===== src/rtl/muldiv_seq.sv =====
// Iterative MULT/MULTU/DIV/DIVU sequencer owning HI/LO: one shift/add-subtract step per cycle,
// with sign pre/post correction around an unsigned core and a stall request toward the hazard unit.
module muldiv_seq #(
  parameter int WIDTH = 32
) (
  input  logic             clk,
  input  logic             rst,
  input  logic             start,
  input  logic [1:0]       op,
  input  logic [WIDTH-1:0] src_a,
  input  logic [WIDTH-1:0] src_b,
  input  logic             abort,
  input  logic             hilo_rd,
  output logic             busy,
  output logic             stall,
  output logic             done,
  output logic [WIDTH-1:0] hi,
  output logic [WIDTH-1:0] lo
);

  localparam int CW = $clog2(WIDTH + 1);
  localparam logic [CW-1:0] CNT_LAST = CW'(WIDTH - 1);

  typedef enum logic [1:0] {
    S_IDLE  = 2'd0,
    S_PREP  = 2'd1,
    S_RUN   = 2'd2,
    S_FIXUP = 2'd3
  } state_t;

  state_t           state_q;
  logic             busy_q, done_q;
  logic [WIDTH-1:0] hi_q, lo_q;
  logic [CW-1:0]    cnt_q;
  logic [1:0]       op_q;
  logic [WIDTH-1:0] a_q;    // raw dividend, kept for the divide-by-zero result
  logic [WIDTH-1:0] b_q;    // raw src_b, then |b| (multiplicand / divisor)
  logic [WIDTH-1:0] rem_q;  // product high half / partial remainder
  logic [WIDTH-1:0] quo_q;  // multiplier -> product low half / dividend -> quotient
  logic             neg_q, rneg_q, dz_q;

  logic               sa, sb, div_zero;
  logic [WIDTH:0]     shifted, opx;
  logic [WIDTH-1:0]   addend;
  logic [WIDTH+1:0]   opy, alu;
  logic [WIDTH-1:0]   rem_d, quo_d;
  logic [2*WIDTH-1:0] prod;
  logic [WIDTH-1:0]   fix_hi, fix_lo;

  function automatic logic [WIDTH-1:0] cneg_w(input logic [WIDTH-1:0] x, input logic en);
    return en ? -x : x;
  endfunction

  function automatic logic [2*WIDTH-1:0] cneg_2w(input logic [2*WIDTH-1:0] x, input logic en);
    return en ? -x : x;
  endfunction

  // op[0]==0 selects the signed variants (MULT, DIV)
  assign sa       = ~op_q[0] & a_q[WIDTH-1];
  assign sb       = ~op_q[0] & b_q[WIDTH-1];
  assign div_zero = op_q[1] && (b_q == '0);

  // Shared adder: divide computes shifted - divisor (borrow in top bit), multiply adds the
  // multiplicand into the high half when the current multiplier bit is set.
  always_comb begin
    shifted = {rem_q, quo_q[WIDTH-1]};
    addend  = quo_q[0] ? b_q : '0;
    opx     = op_q[1] ? shifted : {1'b0, rem_q};
    opy     = op_q[1] ? ~{2'b00, b_q} : {2'b00, addend};
    alu     = {1'b0, opx} + opy + {{(WIDTH+1){1'b0}}, op_q[1]};
    if (op_q[1]) begin
      if (alu[WIDTH+1]) begin
        rem_d = shifted[WIDTH-1:0];
        quo_d = {quo_q[WIDTH-2:0], 1'b0};
      end else begin
        rem_d = alu[WIDTH-1:0];
        quo_d = {quo_q[WIDTH-2:0], 1'b1};
      end
    end else begin
      rem_d = alu[WIDTH:1];
      quo_d = {alu[0], quo_q[WIDTH-1:1]};
    end
  end

  always_comb begin
    prod   = cneg_2w({rem_q, quo_q}, neg_q);
    fix_hi = prod[2*WIDTH-1:WIDTH];
    fix_lo = prod[WIDTH-1:0];
    if (dz_q) begin
      fix_hi = a_q;
      fix_lo = '1;
    end else if (op_q[1]) begin
      fix_hi = cneg_w(rem_q, rneg_q);
      fix_lo = cneg_w(quo_q, neg_q);
    end
  end

  always_ff @(posedge clk) begin
    if (!rst) begin
      state_q <= S_IDLE;
      busy_q  <= 1'b0;
      done_q  <= 1'b0;
      hi_q    <= '0;
      lo_q    <= '0;
      cnt_q   <= '0;
      op_q    <= '0;
      a_q     <= '0;
      b_q     <= '0;
      rem_q   <= '0;
      quo_q   <= '0;
      neg_q   <= 1'b0;
      rneg_q  <= 1'b0;
      dz_q    <= 1'b0;
    end else begin
      done_q <= 1'b0;
      unique case (state_q)
        S_IDLE: begin
          if (start && !abort) begin
            op_q    <= op;
            a_q     <= src_a;
            b_q     <= src_b;
            busy_q  <= 1'b1;
            state_q <= S_PREP;
          end
        end
        S_PREP: begin
          if (abort) begin
            busy_q  <= 1'b0;
            state_q <= S_IDLE;
          end else begin
            quo_q   <= cneg_w(a_q, sa);
            b_q     <= cneg_w(b_q, sb);
            rem_q   <= '0;
            neg_q   <= sa ^ sb;
            rneg_q  <= sa;
            dz_q    <= div_zero;
            cnt_q   <= CNT_LAST;
            state_q <= div_zero ? S_FIXUP : S_RUN;
          end
        end
        S_RUN: begin
          if (abort) begin
            busy_q  <= 1'b0;
            state_q <= S_IDLE;
          end else begin
            rem_q <= rem_d;
            quo_q <= quo_d;
            if (cnt_q == '0) state_q <= S_FIXUP;
            else             cnt_q   <= cnt_q - CW'(1);
          end
        end
        S_FIXUP: begin
          busy_q  <= 1'b0;
          state_q <= S_IDLE;
          if (!abort) begin
            hi_q   <= fix_hi;
            lo_q   <= fix_lo;
            done_q <= 1'b1;
          end
        end
        default: begin
          busy_q  <= 1'b0;
          state_q <= S_IDLE;
        end
      endcase
    end
  end

  assign busy  = busy_q;
  assign done  = done_q;
  assign hi    = hi_q;
  assign lo    = lo_q;
  assign stall = busy_q & (start | hilo_rd);

endmodule

===== config.mk =====
export PLATFORM = ihp-sg13g2
export DESIGN_NAME = muldiv_seq
export DESIGN_NICKNAME = d
export VERILOG_FILES = /design/src/rtl/muldiv_seq.sv
export SDC_FILE = /design/constraint.sdc
export NUM_CORES = 1
export LEC_CHECK = 0
export ABC_AREA = 1
export BUFFER_PORTS_ARGS = -buffer_cell sg13g2_buf_1
export CORE_ASPECT_RATIO = 2
export CORE_MARGIN = 20
export CORE_UTILIZATION = 65
export CTS_CLUSTER_SIZE = 5
export DETAILED_ROUTE_END_ITERATION = 8
export PLACE_DENSITY = 0.92
export SYNTH_ARGS = -nofsm -noshare
export SYNTH_HDL_FRONTEND = slang
export SYNTH_SLANG_ARGS = --single-unit

===== constraint.sdc =====
create_clock -name clk -period 6.4 [get_ports clk]
set_input_delay 1.28 -clock clk [delete_from_list [all_inputs] [get_ports clk]]
set_output_delay 1.28 -clock clk [all_outputs]
set_load 0.1 [all_outputs]

==> metrics.txt, run 1 <==
core area=0.0418 mm^2; Final min period=4.28 ns; vias in the first global route=15100; first-pass GRT wire length=105 mm; Clock Latency Late Sink=0.27 ns; Slew headroom=0.819; total gr overflow=0; CP Launch Type=register; Syn Inst Count=2162; RSZ-0062 raised after global routing=false; crit path max-delay cell type=dfrbpq_1; Die H=332 um; Max Fclk=234 MHz; area delta synth->final=16.1%; initial DRC count=1749; Post-CTS Setup Bufs=0; # clock sinks=207; worst-path maximum fanout=7; Final Setup Violations=0; Distinct cells, synth=37; max-fanout violation count=0; clk_skew=0.00696 ns; fin area=0.0321 mm^2; row count=76; largest net degree at the start of global routing=9; antenna violations before repair=0; die area=0.0617 mm^2; final antenna-violating net count=0; n_diodes=0; Worst Setup End Kind=register; CTS Hold Bufs=0; crit-path max cell delay=0.25 ns; Post-synth top flop=dfrbpq_1; Fin Setup TNS=0 ns; GRT Overall Usage=0.147; commonest non-fill, non-tap cell in the layout=nand2_1; clock buffer depth=3; cell mode on critical path=nor2_2; crit path from=quo_q[0]; most frequent cells in the layout=nand2_1, buf_1, a21oi_1, o21ai_1; register area share after synthesis=0.367; leakage power total=0.834 uW; placed cell area=0.0295 mm^2; CTS tree=built; DR vias/cell=6.64; Clk pin slew, worst setup/hold paths=0.02 ns; synthesized flop and latch total=207; count of maximum capacitance violations=0; Nets=2606; hpwl dp=52.0 mm; hold_sp=cnt_q[5]; Least-Margin Pin Slew=0.454 ns; Reg2Reg Launch Point=quo_q[0]; Fin. Hold Viols=0; CP top delay family=simple AND/OR/NAND/NOR gates; num tapcells=0; post-synthesis cell area=0.0277 mm^2; drc violations=0; layout cell share with drive strength beyond 1=0.0740; Port Buffers=137; Slew Viols, Final=0; Die X=186 um; initial core utilization=0.662; DRT Wirelength=69.3 mm; FILL cells=1700; Top Ports=138; Syn. warnings=1; Final GP Congestion=0.506; CTS root buffer=buf_16; first-pass iteration count of the detailed router=5; vias=16900; mean routed wirelength per cell=27.3 um; crit path DAT=4.42 ns; Worst IR Drop VDD=5570 uV; Final period util=0.668; Avg Inst Size Synth=12.8 um^2; pwr dens=131 mW/mm^2; status=finished clean; crit path kind=reg -> reg; post-CTS sizing=0; CTS Buf Count=51; Hold WC Path Type=reg -> reg; WP buf/inv=5; required time of the worst setup path=6.54 ns; # H-tree levels=3
==> cells by family after synthesis <==
group           count (synthesis)  synth area share
compound gates                628             0.218
xor+xnor                      104            0.0546
buf+inv                       394             0.112
flops                         207             0.367
mux                             1          0.000656
other cells                     1          0.000262
simple gates                  827             0.248
==> worst paths after layout <==
check / endpoint / slack [ns] / depth (start not counted)
setup / recovery: hi[4] / 2.12 / 41
hold / removal: cnt_q[5] / 0.28 / 2
setup reg to reg: hi[4] / 2.12 / 41
hold reg to reg: cnt_q[5] / 0.28 / 2
==> cells in the mapped netlist, types with 2 or more instances <==
| cell | count | share of area |
|---|---|---|
| nand4_1 | 18 | 0.0071 |
| inv_1 | 150 | 0.030 |
| dlygate4sd2_1 | 2 | 0.0010 |
| xnor2_1 | 76 | 0.040 |
| xor2_1 | 28 | 0.015 |
| nand2b_1 | 31 | 0.010 |
| nor2b_2 | 3 | 0.0014 |
| inv_4 | 12 | 0.0047 |
| nand2b_2 | 2 | 0.0010 |
| and2_1 | 7 | 0.0023 |
| nor4_1 | 4 | 0.0016 |
| a21oi_1 | 312 | 0.10 |
| nor3_1 | 15 | 0.0049 |
| nor2_1 | 198 | 0.052 |
| inv_2 | 31 | 0.0081 |
| o21ai_1 | 225 | 0.074 |
| buf_1 | 150 | 0.039 |
| nand3b_1 | 4 | 0.0018 |
| a221oi_1 | 33 | 0.017 |
| nand2_2 | 24 | 0.0094 |
| nor2_2 | 43 | 0.017 |
| or2_1 | 14 | 0.0046 |
| nand3_1 | 100 | 0.033 |
| buf_8 | 11 | 0.0094 |
| buf_2 | 23 | 0.0075 |
| nand2_1 | 321 | 0.084 |
| nor3_2 | 10 | 0.0059 |
| a21oi_2 | 3 | 0.0016 |
| a22oi_1 | 32 | 0.013 |
| buf_4 | 11 | 0.0058 |
| a21o_1 | 23 | 0.011 |
| nor2b_1 | 31 | 0.010 |
| dfrbpq_1 | 207 | 0.37 |
| nor4_2 | 2 | 0.0016 |
| buf_16 | 4 | 0.0066 |
==> flip-flops by register name, summed over array words and instances (netlist names), 2 cells and up <==
register,cells
hi,32
op_q,2
state_q,2
cnt_q,6
quo_q,32
lo,32
b_q,32
a_q,32
rem_q,32
==> report_power, final <==
group,internal [uW],total (uW),switching [uW]
logic,177,540,362
clock network,1300,1810,511
registers,1830,1870,42.9
total,3310,4220,916
==> final cells by class <==
cell class,count,area (um^2),share of cell area
Multi-Input combinational cell,1560,14400,0.449
Sequential cell,207,10100,0.316
Clock buffer,58,2610,0.0812
Timing Repair Buffer,315,2290,0.0712
Tie cell,207,1500,0.0468
Inverter,193,1170,0.0365
==> layer usage <==
metal / GRT usage / share of wire / wire [um] / vias up
Metal2: 0.412 / 0.51 / 35200 / 7647
Metal1: - / - / - / 7848
Metal5: 0 / 0.0018 / 122 / -
Metal4: 0.0386 / 0.16 / 11000 / 22
Metal3: 0.166 / 0.33 / 22900 / 1358
==> stage by stage <==
stage,total power (uW),cells,hold WS [ns],util,setup WS [ns]
2_1_floorplan,2280,2368,0.249,-,3.21
3_3_place_gp,2370,2482,0.258,0.707,2.56
3_5_place_dp,2390,2482,0.276,0.707,2.34
4_1_cts,4200,2540,0.281,0.769,2.20
5_1_grt,4330,2540,0.301,0.769,1.77
6_report,4220,2540,0.279,0.769,2.12
==> worst register-to-register path: cells and delay by family (launching register included) <==
kind | cells | stage delay (ns)
AND/OR/NAND/NOR | 30 | 2.73
AO/OA/AOI/OAI | 5 | 0.84
XOR/XNOR | 1 | 0.12
buffers and inverters | 5 | 0.22
flip-flops | 1 | 0.25
(Power assumes the default switching activity.)
==> inputs of run 2 (changes only) <==
--- a/config.mk
+++ b/config.mk
@@ -9,10 +9,10 @@
 export BUFFER_PORTS_ARGS = -buffer_cell sg13g2_buf_1
 export CORE_ASPECT_RATIO = 2
 export CORE_MARGIN = 20
-export CORE_UTILIZATION = 65
+export CORE_UTILIZATION = 56
 export CTS_CLUSTER_SIZE = 5
 export DETAILED_ROUTE_END_ITERATION = 8
-export PLACE_DENSITY = 0.92
+export PLACE_DENSITY = 0.85
 export SYNTH_ARGS = -nofsm -noshare
 export SYNTH_HDL_FRONTEND = slang
 export SYNTH_SLANG_ARGS = --single-unit
==> constraint.sdc (replaced) <==
create_clock -name clk -period 3.93 [get_ports clk]
set_input_delay 0.786 -clock clk [delete_from_list [all_inputs] [get_ports clk]]
set_output_delay 0.786 -clock clk [all_outputs]
set_load 0.1 [all_outputs]
==> metrics.txt, run 2 (synthesized netlist as in run 1, its figures left out) <==
final antenna-violating net count=0; wire length on Metal3=23.2 mm; DR vias/cell=6.30; antenna violations before repair=0; most frequent cells in the layout=buf_1, nand2_1, a21oi_1, o21ai_1, tiehi; Fin Setup TNS=-0.202 ns; mean routed wirelength per cell=25.7 um; first-pass GRT wire length=98.9 mm; # clock sinks=207; crit path DAT=4.20 ns; fin util=0.685; Final min period=4.05 ns; CTS root buffer=buf_16; Top Ports=138; initial DRC count=1682; GRT Overall Usage=0.121; Die X=197 um; Clock Latency Late Sink=0.28 ns; CP Launch Type=register; RSZ-0062 raised after global routing=true; status=complete, but fails checks; cell mode on critical path=buf_1; # H-tree levels=3; core area=0.0487 mm^2; crit path max-delay cell type=dfrbpq_1; Max Fclk=247 MHz; max-fanout violation count=0; num tapcells=0; initial core utilization=0.569; WP buf/inv=37; Hold WC Path Type=reg -> reg; area delta synth->final=20.4%; row count=82; hpwl dp=52.0 mm; failing checks=setup timing; Nets=2754; worst hold slack=0.269 ns; clk_skew=0.0104 ns; crit path kind=reg -> reg; clock buffer depth=3; Slew headroom=0.806; total gr overflow=0; leakage power total=1.17 uW; crit-path max cell delay=0.21 ns; count of maximum capacitance violations=0; commonest non-fill, non-tap cell in the layout=buf_1; placed cell area=0.0296 mm^2; Clk pin slew, worst setup/hold paths=0.02 ns; worst-path maximum fanout=4; Final period util=1.03; CTS Hold Bufs=0; Final GP Congestion=0.515; DRT Wirelength=69.1 mm; Metal4 Wirelength=10.7 mm; die area=0.0699 mm^2; CTS tree=built; Worst Setup End Kind=register; drc violations=0; Final Setup Violations=4; Die H=354 um; CP top delay family=buffers and inverters; Worst IR Drop VDD=6270 uV; vias in the first global route=14500; Slew Viols, Final=0; CTS Buf Count=51; Metal2 WL=35.2 mm; required time of the worst setup path=4.08 ns; layout cell share with drive strength beyond 1=0.0804; fin area=0.0333 mm^2; first-pass iteration count of the detailed router=5; Fin. Hold Viols=0; final setup margin=-0.119 ns; setup slack at placement=0.00454 ns; Port Buffers=137; pwr dens=210 mW/mm^2; largest net degree at the start of global routing=9; n_diodes=0; vias=16900; Least-Margin Pin Slew=0.487 ns; Highest Signal Layer=Metal5
-- run 2: cell types whose count changed in the layout (fill, tap and decap cells not counted), sizes merged --
cell  delta
buf    +148
-- run 2: final cells by class --
class | count | area [um^2]
clock buffer | 58 | 2610
fill | 2334 | 15300
inverter | 193 | 1180
multi-input combinational | 1560 | 14500
sequential | 207 | 10200
tie | 207 | 1500
timing repair buffer | 463 | 3420
-- run 2: where the power goes --
group	switching [uW]	internal, uW	total [uW]
Clock	833	2120	2950
Sequential	67.8	2980	3050
Combinational	628	367	996
-- run 2: what timing repair did --
action                                  CTS  global route
setup buffers                             2           140
endpoints found under the setup margin    8            67
resized for setup                         0            24
pin swaps                                 0            43
hold endpoints to repair                  0             0
-- run 2: path summary, 6_finish.rpt --
kind	from	endpoint	slack (ns)	depth (start not counted)
worst max-delay path	rem_q[0]	rem_q[0]	-0.12	45
worst min-delay path	cnt_q[5]	cnt_q[5]	0.27	2
worst max register to register	rem_q[0]	rem_q[0]	-0.12	45
worst min register to register	cnt_q[5]	cnt_q[5]	0.27	2
-- run 2: metrics by stage --
step	power (uW)	std cells
3_5_place_dp	3890	2489
4_1_cts	6840	2549
5_1_grt	7180	2688
2_1_floorplan	3710	2368
3_3_place_gp	3870	2489
6_report	7000	2688
-- run 2: layer usage --
metal	track usage	vias to the layer above
Metal3	0.142	1244
Metal2	0.342	7571
Metal5	0	-
Metal1	-	8122
Metal4	0.0233	8
-- run 2: worst register-to-register path, delay by kind of cell, from the launching register on --
kind                      cells  stage delay [ns]
buffers and inverters        37             2.69
xor gates and xnor gates      1             0.15
DFF                           1             0.21
AOI/OAI and AO/OA             5             0.60
and+or+nand+nor               2             0.23
==> inputs of run 3 (changes only) <==
--- a/config.mk
+++ b/config.mk
@@ -5,14 +5,14 @@
 export SDC_FILE = /design/constraint.sdc
 export NUM_CORES = 1
 export LEC_CHECK = 0
-export ABC_AREA = 1
+export ABC_AREA = 0
 export BUFFER_PORTS_ARGS = -buffer_cell sg13g2_buf_1
 export CORE_ASPECT_RATIO = 2
 export CORE_MARGIN = 20
 export CORE_UTILIZATION = 56
 export CTS_CLUSTER_SIZE = 5
 export DETAILED_ROUTE_END_ITERATION = 8
-export PLACE_DENSITY = 0.85
+export PLACE_DENSITY = 0.84
 export SYNTH_ARGS = -nofsm -noshare
 export SYNTH_HDL_FRONTEND = slang
 export SYNTH_SLANG_ARGS = --single-unit
==> metrics.txt, run 3 <==
status=finished clean; # H-tree levels=3; Worst Setup End Kind=register; Clock Latency Late Sink=0.27 ns; CTS Buf Count=51; final antenna-violating net count=0; crit path DAT=3.58 ns; total gr overflow=0; GRT Max-Usage Layer=Metal2; area leader, netlist=dfrbpq_1; Syn. warnings=1; Nets=2729; die area=0.0773 mm^2; Fin. Hold Viols=0; Die X=207 um; Avg Inst Size Synth=13.1 um^2; Final min period=3.43 ns; Worst IR Drop VDD=4920 uV; post-CTS sizing=0; layout cell share with drive strength beyond 1=0.0297; crit-path max cell delay=0.43 ns; register area share after synthesis=0.325; crit path kind=reg -> reg; Slew headroom=0.805; crit path max-delay cell type=a221oi_1; Syn Inst Count=2371; dpl cells=2605; Post-synth top flop=dfrbpq_1; cell mode on critical path=buf_1; CTS Hold Bufs=0; Slew Viols, Final=0; RSZ-0062 raised after global routing=false; hpwl dp=62.0 mm; # clock sinks=207; clk_skew=0.00856 ns; worst r2r path cells=15; placed cell area=0.0324 mm^2; cell with the most instances after synthesis=buf_1; max-fanout violation count=0; Post-CTS Setup Bufs=0; Reg2Reg Launch Point=op_q[1]; first-pass GRT wire length=117 mm; pwr dens=184 mW/mm^2; Design Power=6430 uW; Distinct cells, synth=37; most frequent cells in the layout=buf_1, o21ai_1, nor2_1, dfrbpq_1, tiehi; vias=18200; core area=0.0548 mm^2; Least-Margin Pin Slew=0.488 ns; crit path from=op_q[1]; Top Ports=138; Final Setup Violations=0; Max Fclk=292 MHz; fin area=0.0350 mm^2; CTS root buffer=buf_16; antenna violations before repair=0; Final GP Congestion=0.594; row count=87; n_diodes=0; Reg2Reg Setup Slack=0.50 ns; CP Launch Type=register; synthesized flop and latch total=207; Die H=374 um; reg2reg end=rem_q[1]; first-pass iteration count of the detailed router=5; DR vias/cell=6.84; post-synthesis cell area=0.0312 mm^2; count of maximum capacitance violations=0; synth top area cells=dfrbpq_1, o21ai_1, a21oi_1; Yosys top cell area share=0.325; commonest non-fill, non-tap cell in the layout=buf_1; fin util=0.639; worst-path maximum fanout=8; Metal2 Usage GRT=0.373; drc violations=0; GRT Overall Usage=0.132; mean routed wirelength per cell=29.2 um; DRT Wirelength=77.7 mm; initial core utilization=0.569; cells along the critical path=buf_1 > buf_1 > buf_1 > buf_1 > buf_1 > nand2_1 > o21ai_1 > nor2_1 > a221oi_1 > nand2_1 > nor4_2 > nor2_2 > buf_1 > mux2_1 > a21o_1; largest net degree at the start of global routing=9; GR Metal4 Demand/Resource=0.0347; FILL cells=2823; CTS tree=built; area delta synth->final=12.3%; Worst Setup EP=rem_q[1]; vias in the first global route=16300; num tapcells=0; Port Buffers=137; Fin Setup TNS=0 ns; initial DRC count=1741; non-filler instance count after layout=2663; leakage power total=1.43 uW; Post-synth top cells=buf_1, o21ai_1, nor2_1, dfrbpq_1, a21oi_1; Hold WC Path Type=reg -> reg; Metal3 Use GR=0.148; Clk pin slew, worst setup/hold paths=0.02 ns; Final period util=0.872; required time of the worst setup path=4.08 ns; clock buffer depth=3
## run 3: final cells by class
type,instances,area (um^2),share of cell area
inverters,80,437,0.0125
repair buffers,358,2600,0.0742
clock buffers,58,2610,0.0745
tie cells,207,1500,0.0429
flip-flops and latches,207,10100,0.290
multi-input cells,1753,17700,0.506
## run 3: cells by family (layout without fill, tap and decap cells)
family                    after synthesis  count (layout)  synth area share
AOI/OAI and AO/OA                     637             637             0.206
DFF                                   207             207             0.325
other                                   1             207          0.000233
xor gates and xnor gates              142             142            0.0661
muxes                                  80              80            0.0466
buffers and inverters                 410             496             0.106
and+or+nand+nor                       894             894             0.250
## run 3: routing by layer
layer	wire length, um	vias to the layer above
Metal4	12000	11
Metal1	-	8587
Metal3	26200	1314
Metal2	39500	8313
Metal5	25	-
## run 3: worst max-delay path, delay by kind of cell (launching register included)
kind | cells | cell delay [ns]
flops | 1 | 0.27
mux | 1 | 0.17
buf+inv | 6 | 1.22
compound gates | 3 | 0.67
simple gates | 5 | 0.97
## run 3: metrics by stage
step | hold slack, ns | setup slack, ns
2_1_floorplan | 0.269 | 1.74
3_3_place_gp | 0.279 | 0.832
3_5_place_dp | 0.282 | 0.656
4_1_cts | 0.288 | 0.648
5_1_grt | 0.295 | 0.365
6_report | 0.289 | 0.505
## run 3: worst min path at each step
stage | startpoint | slack [ns] | depth (start not counted) | to
after CTS | hi[14] | 0.29 | 2 | hi[14]
after global placement | cnt_q[5] | 0.28 | 1 | cnt_q[5]
after global routing | hi[14] | 0.29 | 2 | hi[14]
after detailed placement | hi[14] | 0.28 | 2 | hi[14]
after floorplan | cnt_q[5] | 0.27 | 1 | cnt_q[5]
final | hi[14] | 0.29 | 2 | hi[14]
## run 3: power by group
part | total, uW | switching [uW] | internal, uW
sequential | 2960 | 45.9 | 2920
clock | 2950 | 833 | 2120
combinational | 510 | 324 | 186
